==> src/rtl/m4_pkg.sv <==
// m4_pkg: shared state encoding, mode constants and default frame geometry for m4_capture
package m4_pkg;
  typedef enum logic [1:0] {CLEAR, WAIT_VS, CAPTURE} state_t;
  localparam logic M64 = 1'b0;
  localparam logic M80 = 1'b1;
  localparam int FB_W_DEF = 800;
  localparam int FB_H_DEF = 240;
  localparam int ADDR_W_DEF = 18;
endpackage

==> src/rtl/m4_sync_edge.sv <==
// m4_sync_edge: multi-flop synchroniser with single-cycle rise/fall pulses
module m4_sync_edge #(
  parameter int SYNC_STAGES = 2
) (
  input  logic dotclk,
  input  logic reset,
  input  logic d,
  output logic q,
  output logic rise,
  output logic fall
);
  logic [SYNC_STAGES-1:0] s;
  logic p;
  always_ff @(posedge dotclk)
    if (reset) begin
      s <= '0;
      p <= 1'b0;
    end else begin
      s <= {s[SYNC_STAGES-2:0], d};
      p <= s[SYNC_STAGES-1];
    end
  assign q = s[SYNC_STAGES-1];
  assign rise = q & ~p;
  assign fall = ~q & p;
endmodule

==> src/rtl/m4_capture.sv <==
// m4_capture: samples TRS-80 Model 4 video on the dot clock and writes pixels into the frame RAM
module m4_capture
  import m4_pkg::*;
#(
  parameter int FB_W = FB_W_DEF,
  parameter int FB_H = FB_H_DEF,
  parameter int ADDR_W = ADDR_W_DEF,
  parameter int CNT_W = 10,
  parameter int SYNC_STAGES = 2,
  parameter int MIN_VALID = 320,
  parameter int MODE_THRESH = 720,
  parameter int MODE_CONFIRM = 2,
  parameter int X_OFF64 = 16,
  parameter int Y_OFF64 = 0,
  parameter int X_OFF80 = -71,
  parameter int Y_OFF80 = 8
) (
  input  logic              dotclk,
  input  logic              reset,
  input  logic              hsync,
  input  logic              vsync,
  input  logic              video,
  output logic [ADDR_W-1:0] waddr,
  output logic              wdata,
  output logic              wren,
  output logic              mode80,
  output logic              clearing,
  output logic [CNT_W-1:0]  line_len,
  output logic              heartbeat
);
  localparam int AW2 = ADDR_W + 2;
  localparam int AGW = $clog2(MODE_CONFIRM + 1);
  localparam logic [ADDR_W-1:0] LAST = ADDR_W'(FB_W * FB_H - 1);
  localparam logic [ADDR_W-1:0] W_A = ADDR_W'(FB_W);
  localparam logic signed [AW2-1:0] W_S = AW2'(FB_W);
  localparam logic signed [AW2-1:0] H_S = AW2'(FB_H);
  localparam logic [CNT_W-1:0] MIN_V = CNT_W'(MIN_VALID);
  localparam logic [CNT_W-1:0] THR = CNT_W'(MODE_THRESH);
  localparam logic [AGW-1:0] CONF = AGW'(MODE_CONFIRM);
  state_t state;
  logic [ADDR_W-1:0] clr_cnt, pix_addr;
  logic [CNT_W-1:0] x, y, fmax;
  logic [AGW-1:0] agree, agree_nx;
  logic [20:0] hb;
  logic signed [AW2-1:0] row, col;
  logic in_fb, cand;
  logic hs_q, hs_rise, hs_fall, vs_q, vs_rise, vs_fall, vd_q, vd_rise, vd_fall;
  logic unused_edges;
  m4_sync_edge #(.SYNC_STAGES(SYNC_STAGES)) u_hs (.dotclk(dotclk), .reset(reset), .d(hsync), .q(hs_q), .rise(hs_rise), .fall(hs_fall));
  m4_sync_edge #(.SYNC_STAGES(SYNC_STAGES)) u_vs (.dotclk(dotclk), .reset(reset), .d(vsync), .q(vs_q), .rise(vs_rise), .fall(vs_fall));
  m4_sync_edge #(.SYNC_STAGES(SYNC_STAGES)) u_vd (.dotclk(dotclk), .reset(reset), .d(video), .q(vd_q), .rise(vd_rise), .fall(vd_fall));
  assign unused_edges = ^{hs_q, hs_rise, vd_rise, vd_fall};
  always_comb begin
    row = $signed(AW2'(y)) - (mode80 ? AW2'(Y_OFF80) : AW2'(Y_OFF64));
    col = $signed(AW2'(x)) + (mode80 ? AW2'(X_OFF80) : AW2'(X_OFF64));
    in_fb = !row[AW2-1] && row < H_S && !col[AW2-1] && col < W_S;
    pix_addr = row[ADDR_W-1:0] * W_A + col[ADDR_W-1:0];
    cand = fmax > THR ? M80 : M64;
    agree_nx = agree + 1'b1;
  end
  always_ff @(posedge dotclk)
    if (reset) begin
      state <= CLEAR;
      clr_cnt <= '0;
      x <= '0;
      y <= '0;
      fmax <= '0;
      agree <= '0;
      waddr <= '0;
      wdata <= 1'b0;
      wren <= 1'b0;
      mode80 <= M64;
      clearing <= 1'b1;
      line_len <= '0;
    end else begin
      clearing <= state == CLEAR;
      case (state)
        CLEAR: begin
          wren <= 1'b1;
          wdata <= 1'b0;
          waddr <= clr_cnt;
          clr_cnt <= clr_cnt == LAST ? '0 : clr_cnt + 1'b1;
          if (clr_cnt == LAST) state <= WAIT_VS;
        end
        WAIT_VS: begin
          wren <= 1'b0;
          if (vs_rise) begin
            x <= '0;
            y <= '0;
            fmax <= '0;
            state <= CAPTURE;
          end
        end
        default: begin
          if (!vs_q) begin
            x <= '0;
            y <= '0;
            wren <= 1'b0;
            if (vs_fall) begin
              line_len <= fmax;
              fmax <= '0;
              if (fmax > MIN_V) begin
                if (cand != mode80) begin
                  if (agree_nx == CONF) begin
                    mode80 <= cand;
                    agree <= '0;
                    clr_cnt <= '0;
                    state <= CLEAR;
                  end else agree <= agree_nx;
                end else agree <= '0;
              end
            end
          end else if (hs_fall) begin
            fmax <= x > fmax ? x : fmax;
            x <= '0;
            y <= &y ? y : y + 1'b1;
            wren <= 1'b0;
          end else begin
            wren <= in_fb;
            wdata <= vd_q;
            waddr <= pix_addr;
            x <= &x ? x : x + 1'b1;
          end
        end
      endcase
    end
  always_ff @(posedge dotclk)
    if (reset) hb <= '0;
    else hb <= hb + 1'b1;
  assign heartbeat = hb[20];
endmodule

==> config.mk <==
export PLATFORM = asap7
export DESIGN_NAME = m4_capture
export DESIGN_NICKNAME = d
export VERILOG_FILES = /design/src/rtl/m4_pkg.sv /design/src/rtl/m4_sync_edge.sv /design/src/rtl/m4_capture.sv
export SDC_FILE = /design/constraint.sdc
export NUM_CORES = 1
export LEC_CHECK = 0
export BUFFER_PORTS_ARGS = -buffer_cell BUFx2_ASAP7_75t_R
export CELL_PAD_IN_SITES_DETAIL_PLACEMENT = 0
export CELL_PAD_IN_SITES_GLOBAL_PLACEMENT = 1
export CORE_ASPECT_RATIO = 1.4
export CORE_MARGIN = 0.75
export CORE_UTILIZATION = 45
export CORNER = BC
export DETAILED_ROUTE_END_ITERATION = 8
export GPL_ROUTABILITY_DRIVEN = 0
export PLACE_DENSITY_LB_ADDON = 0.1
export SETUP_SLACK_MARGIN = 10.0
export SLEW_MARGIN = 20
export SYNTH_ARGS = -nofsm -noshare
export SYNTH_HDL_FRONTEND = slang
export SYNTH_SLANG_ARGS = --single-unit
==> constraint.sdc <==
# times in ps, capacitances in fF
create_clock -name dotclk -period 490 [get_ports dotclk]
set_input_delay 49 -clock dotclk [delete_from_list [all_inputs] [get_ports dotclk]]
set_output_delay 49 -clock dotclk [all_outputs]
set_load 2 [all_outputs]
==> results of run 1 <==
worst max-delay path: stages, from the launching register on:
cell and delay (ps):
DFFHQNx1 60, BUFx3 28, INVx1 24, OA21x2 28, OAI22x1 14, FAx1 22
FAx1 49, OR5x1 35, OR5x1 33, OA31x2 20, AO32x1 21, AO21x1 21
AND2x2 19, AND4x1 16, OR5x1 35, NAND3x1 14
cells by family after synthesis:
| group | after synthesis | synth area share, % |
|---|---|---|
| DFF | 113 | 29.4 |
| buffers and inverters | 163 | 8.09 |
| xor gates and xnor gates | 54 | 7.74 |
| and+or+nand+nor | 335 | 28.1 |
| adders and majority gates | 20 | 3.12 |
| AOI/OAI and AO/OA | 231 | 23.6 |
cell type report:
class                   instances  area, sq um  area share, %
clock buffers                  23         5.15           4.19
inverters                     100         4.37           3.56
clock inverters                 9         1.34           1.09
well taps                     136         3.97           3.23
multi-input cells             640         70.0           57.0
flip-flops and latches        113         33.0           26.8
repair buffers                 64         5.07           4.13
stage by stage:
stage	std cells	util [%]	hold WS, ps
2_1_floorplan	916	-	32.8
3_3_place_gp	1050	47.6	33.9
3_5_place_dp	1050	47.6	33.2
4_1_cts	1085	50.4	5.07
5_1_grt	1085	50.4	5.69
6_report	1085	50.4	8.66
layer usage:
| layer | global-route usage, % | wire length, um | part of all wire (%) | up-vias |
|---|---|---|---|---|
| M2 | 20.6 | 906 | 38 | 4502 |
| M7 | 0 | 0 | 0 | - |
| M5 | 2.61 | 54 | 2.3 | 0 |
| M3 | 22.2 | 1300 | 54 | 359 |
| M4 | 2.24 | 138 | 5.8 | 63 |
| M6 | 0 | 0 | 0 | 0 |
| M1 | - | - | - | 3198 |
synth_stat cells (14+ instances only):
cell type | instances | area [sq um]
AOI21x1 | 24 | 2.80
OR4x1 | 26 | 2.65
AND3x1 | 51 | 4.46
AO21x1 | 57 | 4.99
DFFHQNx1 | 113 | 33.0
INVx1 | 100 | 4.37
OR2x2 | 26 | 2.27
XNOR2x2 | 40 | 6.42
NOR2x1 | 39 | 3.41
AND2x2 | 44 | 3.85
OAI21x1 | 23 | 2.68
OA211x2 | 28 | 3.27
OA21x2 | 44 | 4.49
NAND2x1 | 52 | 4.55
BUFx2 | 58 | 4.23
AO32x1 | 14 | 1.63
OR3x1 | 51 | 4.46
flip-flops by register name (all words and copies together), names as in the netlist, 10 cells and up:
name      count
y            10
fmax         10
waddr        18
x            10
hb           21
line_len     10
clr_cnt      18
repair_timing:
| action | 4_1_cts | 5_1_grt |
|---|---|---|
| hold buffers | 3 | 0 |
| hold endpoints to repair | 3 | 0 |
| resized for setup | 0 | 0 |
| setup buffers | 0 | 0 |
power by group through the flow:
| stage | logic (W) | clock network [W] | registers, W |
|---|---|---|---|
| 2_1_floorplan | 0.0000288 | 0 | 0.000376 |
| 3_3_place_gp | 0.0000327 | 0 | 0.000377 |
| 6_report | 0.0000336 | 0.000494 | 0.000367 |
| 4_1_cts | 0.0000337 | 0.000499 | 0.000367 |
| 5_1_grt | 0.0000352 | 0.000511 | 0.000367 |
| 3_5_place_dp | 0.0000331 | 0 | 0.000378 |
worst max path at each step:
stage            from         to  slack, ps
2_1_floorplan  mode80  waddr[17]         13
3_3_place_gp     y[4]  waddr[14]         45
3_5_place_dp     y[3]  waddr[14]         39
4_1_cts          y[3]  waddr[14]         29
5_1_grt          y[3]  waddr[14]         18
6_report         y[3]  waddr[14]         32
==> key figures, run 1 <==
Final layout
  – Most frequent cells in the layout: DFFHQNx1, INVx1, AO21x1
  – Final Net Count: 953
  – Layout cell share with drive strength beyond 1: 34.4%
  – Antenna diodes: 0
  – Fillcell total: 1,265
  – Post-route cell area: 123 sq um
  – Synthesis-to-finish area growth: 9.67%
  – Commonest non-fill, non-tap cell in the layout: DFFHQNx1

Clock network
  – CTS root buffer: BUFx4
  – H-tree depth: 4
  – Clock Tree Buf Depth: 2
  – Skew-Pair Late Insertion Delay: 66 ps
  – CTS tree: done
  – CTS sink cnt: 113
  – Clock slew at reported path FFs: 13 ps
  – CTS Buf Count: 17

Critical path
  – Worst endpoint required time: 541 ps
  – Launch point of the worst reg-to-reg path: y[3]
  – FF-to-FF path depth: 15
  – CP Capture Type: register
  – Flop2flop setup slack: 32 ps
  – Startpoint types: register
  – Worst Path Max Fanout: 11
  – Reg-to-Reg End: waddr[14]
  – Arrival @ worst endpoint: 509 ps
  – WS Path Type: register to register

STA
  – Slew Limit Fails: 0
  – Tcrit/Tclk final: 93.5%
  – Max frequency: 2180 MHz
  – Clock skew: 6.96 ps
  – Fin Setup TNS: 0 ps
  – Setup ws final: 32.0 ps
  – Max-slew headroom: 50.2%
  – Post-route minimum period: 458 ps
  – Tightest Pin Transition: 160 ps
  – Unrepaired setup endpoints after global routing: false
  – Count of final hold-check violations: 0
  – Final Setup Violations: 0

Power and ir drop
  – Power per Cell Area: 7280 mW/mm^2
  – Switching power: 0.000208 W
  – Part of the power in registers: 41.0%
  – Sw Ratio: 23.2%
  – VDD IR max: 3250 uV
  – Final Total Pwr: 0.000894 W
  – P_int: 0.000686 W
  – P_leak: 86.4 nW
  – Logic pwr share: 3.8%
  – Clk pwr share: 55.2%

Worst hold path
  – HP Start: video
  – HP Class: primary input to register
  – Min-Delay Endpoint: u_vd.s[0]
  – Worst Hold Depth: 3

Die
  – Die Y-Extent: 20.2 um
  – Number of primary I/O pins: 38
  – DIE AREA: 299 sq um
  – # rows: 68
  – Initial Util: 45.9%
  – Die X: 14.8 um
  – Area of the core: 244 sq um

Drt
  – Initial DRC count: 265
  – Post-DR vias/cell: 7.49
  – DRC violations left: 0
  – DR vias: 8,122
  – WL final: 2400 um
  – Drt wl/cell: 2.21 um
  – Detail Route Antenna Nets: 0
  – Pre-Repair DR Iteration Count: 4

Yosys
  – Mapped Nets: 933
  – Cell count after synthesis: 916
  – Avg Inst Size Synth: 0.122 sq um
  – Register area share after synthesis: 29.4%
  – Synth Register Bits: 113
  – Cell variety after synth: 44
  – Main synth FF type: DFFHQNx1
  – Yosys warning total: 1
  – Synth async-reset ratio: 0%
  – Syn Std Cell Area: 112 sq um

Placement
  – Port bufs: 37
  – Post-placement worst setup slack: 38.5 ps
  – Post-placement cell area: 116 sq um
  – Hpwl dp: 1770 um

Run
  – Max Cap Violations: 0

GRT
  – Global-route usage over all layers: 9.91%
  – Grt ovf: 0
  – Wire length of the first global-routing pass: 3830 um
  – Number of global-route vias before repair: 7,791
  – Largest net degree at the start of global routing: 40

Outcome
  – Status: finished, final reports clean
No activity file was read; power rests on OpenSTA's default activity.
==> inputs of run 2 (changes only) <==
--- a/config.mk
+++ b/config.mk
@@ -6,15 +6,13 @@
 export NUM_CORES = 1
 export LEC_CHECK = 0
 export BUFFER_PORTS_ARGS = -buffer_cell BUFx2_ASAP7_75t_R
-export CELL_PAD_IN_SITES_DETAIL_PLACEMENT = 0
-export CELL_PAD_IN_SITES_GLOBAL_PLACEMENT = 1
 export CORE_ASPECT_RATIO = 1.4
 export CORE_MARGIN = 0.75
-export CORE_UTILIZATION = 45
+export CORE_UTILIZATION = 55
 export CORNER = BC
 export DETAILED_ROUTE_END_ITERATION = 8
 export GPL_ROUTABILITY_DRIVEN = 0
-export PLACE_DENSITY_LB_ADDON = 0.1
+export PLACE_DENSITY = 0.77
 export SETUP_SLACK_MARGIN = 10.0
 export SLEW_MARGIN = 20
 export SYNTH_ARGS = -nofsm -noshare
==> run 2 against run 1 <==
Clock power fell by 4.9%; design area down 0.36%; sequential share of layout area grew 0.096 points; die area fell by 17%; power shrank 2.6%; critical endpoint unchanged; core utilization is 10 points higher; via count is 1.0% lower; worst hold slack worse by 0.087 ps.
==> key figures, run 2 (same netlist as run 1, synthesis figures left out) <==
Final layout
  – Most frequent cells in the layout: DFFHQNx1, INVx1, AO21x1
  – Antenna diodes: 0
  – Synthesis-to-finish area growth: 9.28%
  – Leading registers by flop count: hb: 21 flops, clr_cnt: 18 flops, waddr: 18 flops
  – Number of flip-flops in the largest register: 21
  – Commonest non-fill, non-tap cell in the layout: DFFHQNx1
  – Fillcell total: 1,056
  – Final Net Count: 953
  – Layout cell share with drive strength beyond 1: 34.4%
  – Top reg by flops: hb

STA
  – Max-slew headroom: 48.9%
  – Final Setup Violations: 0
  – Clock skew: 6.23 ps
  – Max frequency: 2210 MHz
  – Count of final hold-check violations: 0
  – Tcrit/Tclk final: 92.4%
  – Fin Setup TNS: 0 ps
  – Unrepaired setup endpoints after global routing: false
  – Post-route minimum period: 453 ps
  – Slew Limit Fails: 0
  – Tightest Pin Transition: 163 ps

GRT
  – Largest net degree at the start of global routing: 40
  – Global-route usage over all layers: 10.6%
  – Number of global-route vias before repair: 7,393
  – Grt ovf: 0
  – Wire length of the first global-routing pass: 3430 um

Die
  – Die X: 13.6 um
  – # rows: 62
  – Die Y-Extent: 18.4 um
  – DIE AREA: 249 sq um
  – Initial Util: 55.6%
  – Number of primary I/O pins: 38
  – Area of the core: 202 sq um

Power and ir drop
  – P_leak: 86.0 nW
  – VDD IR max: 3510 uV
  – Sw Ratio: 23.4%
  – Logic pwr share: 3.8%
  – Clk pwr share: 54.0%
  – Final Total Pwr: 0.000871 W
  – Part of the power in registers: 42.1%
  – P_int: 0.000666 W
  – Switching power: 0.000204 W
  – Power per Cell Area: 7110 mW/mm^2

Critical path
  – Slowest cell on crit path: DFFHQNx1
  – Most frequent CP cell: OR5x1
  – CP Capture Type: register
  – Worst Path Max Fanout: 10
  – Worst path cell trace: BUFx3 > INVx1 > OA21x2 > OAI22x1 > FAx1 > FAx1 > OR5x1 > OR5x1 > OA31x2 > AO32x1 > AO21x1 > AND2x2 > AND4x1 > OR5x1 > NAND3x1
  – Buf/Inv on CP: 2
  – Worst endpoint required time: 541 ps
  – Critical path's top delay family: simple AND/OR/NAND/NOR gates
  – Startpoint types: register
  – Worst stage delay on the critical path: 60 ps
  – Arrival @ worst endpoint: 504 ps
  – WS Path Type: register to register

Worst hold path
  – HP Class: primary input to register

Clock network
  – CTS root buffer: BUFx4
  – Clock Tree Buf Depth: 2
  – CTS Buf Count: 17
  – Post_cts resized: 0
  – Skew-Pair Late Insertion Delay: 64 ps
  – H-tree depth: 4
  – Clock slew at reported path FFs: 12 ps
  – Post-CTS Setup Bufs: 0
  – CTS sink cnt: 113
  – Hold buffers post-CTS: 3
  – CTS tree: done

Drt
  – Drt wl/cell: 1.96 um
  – WL final: 2100 um
  – Detail Route Antenna Nets: 0
  – Post-DR vias/cell: 7.49
  – Initial DRC count: 193
  – DR vias: 8,039
  – Pre-Repair DR Iteration Count: 4
  – DRC violations left: 0

Run
  – Max Cap Violations: 0

Placement
  – Port bufs: 37
  – Hpwl dp: 1540 um

Outcome
  – Status: finished, final reports clean
## run 2: path summary, 6_finish.rpt
kind         startpoint        end  slack (ps)  depth (start not counted)
min reg2reg   u_vd.s[0]  u_vd.s[1]          33                          1
min               video  u_vd.s[0]           9                          3
max reg2reg        y[3]  waddr[14]          37                         15
max                y[3]  waddr[14]          37                         15
## run 2: worst register-to-register path, stage delays in order (launching register included)
cell and delay, ps:
DFFHQNx1 60, BUFx3 29, INVx1 25, OA21x2 28, OAI22x1 15, FAx1 23, FAx1 48, OR5x1 35
OR5x1 32, OA31x2 19, AO32x1 21, AO21x1 22, AND2x2 20, AND4x1 16, OR5x1 36, NAND3x1 15
## run 2: final cells by class
class	count	area [sq um]	area share, %
Timing Repair Buffer	64	5.07	4.14
Multi-Input combinational cell	640	70.0	57.2
Clock buffer	22	4.78	3.91
Inverter	100	4.37	3.57
Sequential cell	113	33.0	26.9
Tap cell	124	3.62	2.95
Clock inverter	10	1.62	1.32
## run 2: per-stage QoR
step	util, %	setup slack [ps]	hold WS [ps]	cells	instance area (sq um)
floorplan	-	12.6	32.8	916	112
detailed placement	57.5	40.1	33.4	1038	116
global placement	57.5	47.4	33.0	1038	116
CTS	60.7	41.0	6.02	1073	122
global route	60.7	23.5	6.95	1073	122
finish	60.7	37.3	8.57	1073	122
## run 2: metal layers
metal  track usage [%]  wire length [um]  vias to the layer above
M1                   -                 -                     3197
M2                22.5               750                     4411
M3                23.7              1170                      381
M4                2.35               153                       50
M5                2.30                30                        0
M6                   0                 0                        0
M7                   0                 0                        -
## run 2: power by group through the flow
stage               clock [W]  combinational [W]  sequential (W)
global placement            0          0.0000325        0.000377
global route         0.000485          0.0000350        0.000367
floorplan                   0          0.0000288        0.000376
finish               0.000470          0.0000333        0.000367
CTS                  0.000473          0.0000333        0.000367
detailed placement          0          0.0000327        0.000378
==> inputs of run 3 (changes only) <==
--- a/config.mk
+++ b/config.mk
@@ -5,14 +5,14 @@
 export SDC_FILE = /design/constraint.sdc
 export NUM_CORES = 1
 export LEC_CHECK = 0
-export BUFFER_PORTS_ARGS = -buffer_cell BUFx2_ASAP7_75t_R
 export CORE_ASPECT_RATIO = 1.4
 export CORE_MARGIN = 0.75
 export CORE_UTILIZATION = 55
 export CORNER = BC
 export DETAILED_ROUTE_END_ITERATION = 8
+export DONT_BUFFER_PORTS = 1
 export GPL_ROUTABILITY_DRIVEN = 0
-export PLACE_DENSITY = 0.77
+export PLACE_DENSITY = 0.84
 export SETUP_SLACK_MARGIN = 10.0
 export SLEW_MARGIN = 20
 export SYNTH_ARGS = -nofsm -noshare
==> run 3 against run 2 <==
Global-route usage up 0.35 points; critical path depth unchanged; cell count down 2.7%; flip-flop and latch count unchanged; clock skew down 0.77 ps; core utilization down 0.83 points; non-clock buffer count down 29; design area down 1.4%; register-to-register slack worse by 11 ps; wire length up 2.8%; setup slack worse by 11 ps; combinational power down 6.0%; critical endpoint unchanged; highest routed layer unchanged.
==> key figures, run 3 (same netlist as run 1, synthesis figures left out) <==
Critical path
  – Critical path's top delay family: simple AND/OR/NAND/NOR gates
  – Arrival @ worst endpoint: 513 ps
  – Startpoint types: register
  – Most frequent CP cell: OR5x1
  – Buf/Inv on CP: 2
  – Worst Path Max Fanout: 10
  – Flop2flop setup slack: 26 ps
  – WS Path Type: register to register
  – Worst endpoint required time: 539 ps
  – Worst path cell trace: BUFx3 > INVx1 > OA21x2 > OAI22x1 > FAx1 > FAx1 > OR5x1 > OR5x1 > OA31x2 > AO32x1 > AO21x1 > AND2x2 > AND4x1 > OR5x1 > NAND3x1
  – Slowest cell on crit path: DFFHQNx1
  – CP Capture Type: register
  – Worst stage delay on the critical path: 61 ps

Power and ir drop
  – Part of the power in registers: 40.2%
  – Sw Ratio: 21.9%
  – Clk pwr share: 56.4%
  – Power per Cell Area: 7580 mW/mm^2
  – Logic pwr share: 3.4%
  – P_leak: 85.0 nW
  – Switching power: 0.000201 W
  – VDD IR max: 3080 uV
  – P_int: 0.000714 W

Final layout
  – Final Net Count: 924
  – Layout cell share with drive strength beyond 1: 32.3%
  – Fillcell total: 999
  – Number of flip-flops in the largest register: 21
  – Leading registers by flop count: hb: 21 flops, clr_cnt: 18 flops, waddr: 18 flops
  – Synthesis-to-finish area growth: 7.78%
  – Final std cells w/o fill: 1,044
  – Post-route cell area: 121 sq um
  – Most frequent cells in the layout: DFFHQNx1, INVx1, AO21x1
  – Commonest non-fill, non-tap cell in the layout: DFFHQNx1
  – Top reg by flops: hb
  – Antenna diodes: 0

GRT
  – Wire length of the first global-routing pass: 3510 um
  – Largest net degree at the start of global routing: 45
  – Grt ovf: 0
  – Global-route usage over all layers: 10.9%
  – Number of global-route vias before repair: 7,427

STA
  – Tightest Pin Transition: 197 ps
  – Tcrit/Tclk final: 94.7%
  – Max-slew headroom: 38.4%
  – Setup ws final: 25.9 ps
  – Slew Limit Fails: 0
  – Clock skew: 5.46 ps
  – Count of final hold-check violations: 0
  – Fin Setup TNS: 0 ps
  – Unrepaired setup endpoints after global routing: false
  – Worst hold margin: 8.92 ps
  – Post-route minimum period: 464 ps
  – Max frequency: 2150 MHz
  – Final Setup Violations: 0

Drt
  – WL final: 2160 um
  – Drt wl/cell: 2.07 um
  – Initial DRC count: 186
  – Detail Route Antenna Nets: 0
  – DR vias: 7,998
  – Pre-Repair DR Iteration Count: 4
  – Post-DR vias/cell: 7.66
  – DRC violations left: 0

Clock network
  – CTS Buf Count: 17
  – CTS sink cnt: 113
  – Clock Tree Buf Depth: 2
  – Clock slew at reported path FFs: 12 ps
  – Skew-Pair Late Insertion Delay: 63 ps
  – CTS tree: done
  – H-tree depth: 4
  – CTS root buffer: BUFx4

Worst hold path
  – HP Class: primary input to register

Die
  – Die Y-Extent: 18.4 um
  – Die X: 13.6 um
  – Area of the core: 202 sq um
  – # rows: 62
  – DIE AREA: 249 sq um
  – Number of primary I/O pins: 38
  – Initial Util: 55.6%

Placement
  – Post-placement cell area: 113 sq um
  – Hpwl dp: 1560 um
  – Placed instance count: 1,001
  – Post-placement worst setup slack: 12.5 ps
  – Port bufs: 0

Outcome
  – Status: finished, final reports clean

Run
  – Max Cap Violations: 0
run 3: what timing repair did:
action,in CTS,in global routing
gates resized for setup,0,0
setup buffers,0,2
hold buffers,8,1
endpoints found under the hold margin,37,2
setup endpoints to repair,0,1
run 3: layer usage:
| metal | vias to the layer above | global-route usage (%) | part of all wire [%] | wire [um] |
|---|---|---|---|---|
| M4 | 54 | 2.48 | 7.9 | 171 |
| M7 | - | 0 | 0 | 0 |
| M6 | 0 | 0 | 0 | 0 |
| M2 | 4403 | 21.0 | 32 | 689 |
| M5 | 0 | 3.27 | 3.0 | 64 |
| M1 | 3138 | - | - | - |
| M3 | 403 | 25.6 | 57 | 1240 |
run 3: path summary, 6_finish.rpt:
check | start | end | cells past startpoint
setup / recovery | y[3] | waddr[14] | 15
hold / removal | vsync | u_vs.s[0] | 3
setup reg to reg | y[3] | waddr[14] | 15
hold reg to reg | u_vd.s[0] | u_vd.s[1] | 1
run 3: tightest hold or removal path: cells and delay by family:
kind	cells	cell delay (ps)
simple gates	1	12
buf+inv	2	22
run 3: through the flow:
step	util, %	power, W
3_5_place_dp	56.1	0.000404
3_3_place_gp	56.1	0.000404
6_report	59.9	0.000915
5_1_grt	59.9	0.000933
4_1_cts	59.8	0.000919
2_1_floorplan	-	0.000405
run 3: area by class of cell:
cell class	count	area (sq um)	area share (%)
sequential	113	33.0	27.3
clock inverter	8	1.25	1.04
clock buffer	24	5.61	4.65
timing repair buffer	35	2.93	2.43
multi-input combinational	640	70.0	58.0
tap	124	3.62	2.99
inverter	100	4.37	3.62
run 3: power by group through the flow:
stage / Sequential, W / Clock (W) / Combinational, W
3_5_place_dp: 0.000378 / 0 / 0.0000265
5_1_grt: 0.000368 / 0.000532 / 0.0000328
2_1_floorplan: 0.000376 / 0 / 0.0000288
6_report: 0.000367 / 0.000516 / 0.0000313
4_1_cts: 0.000367 / 0.000520 / 0.0000312
3_3_place_gp: 0.000377 / 0 / 0.0000262
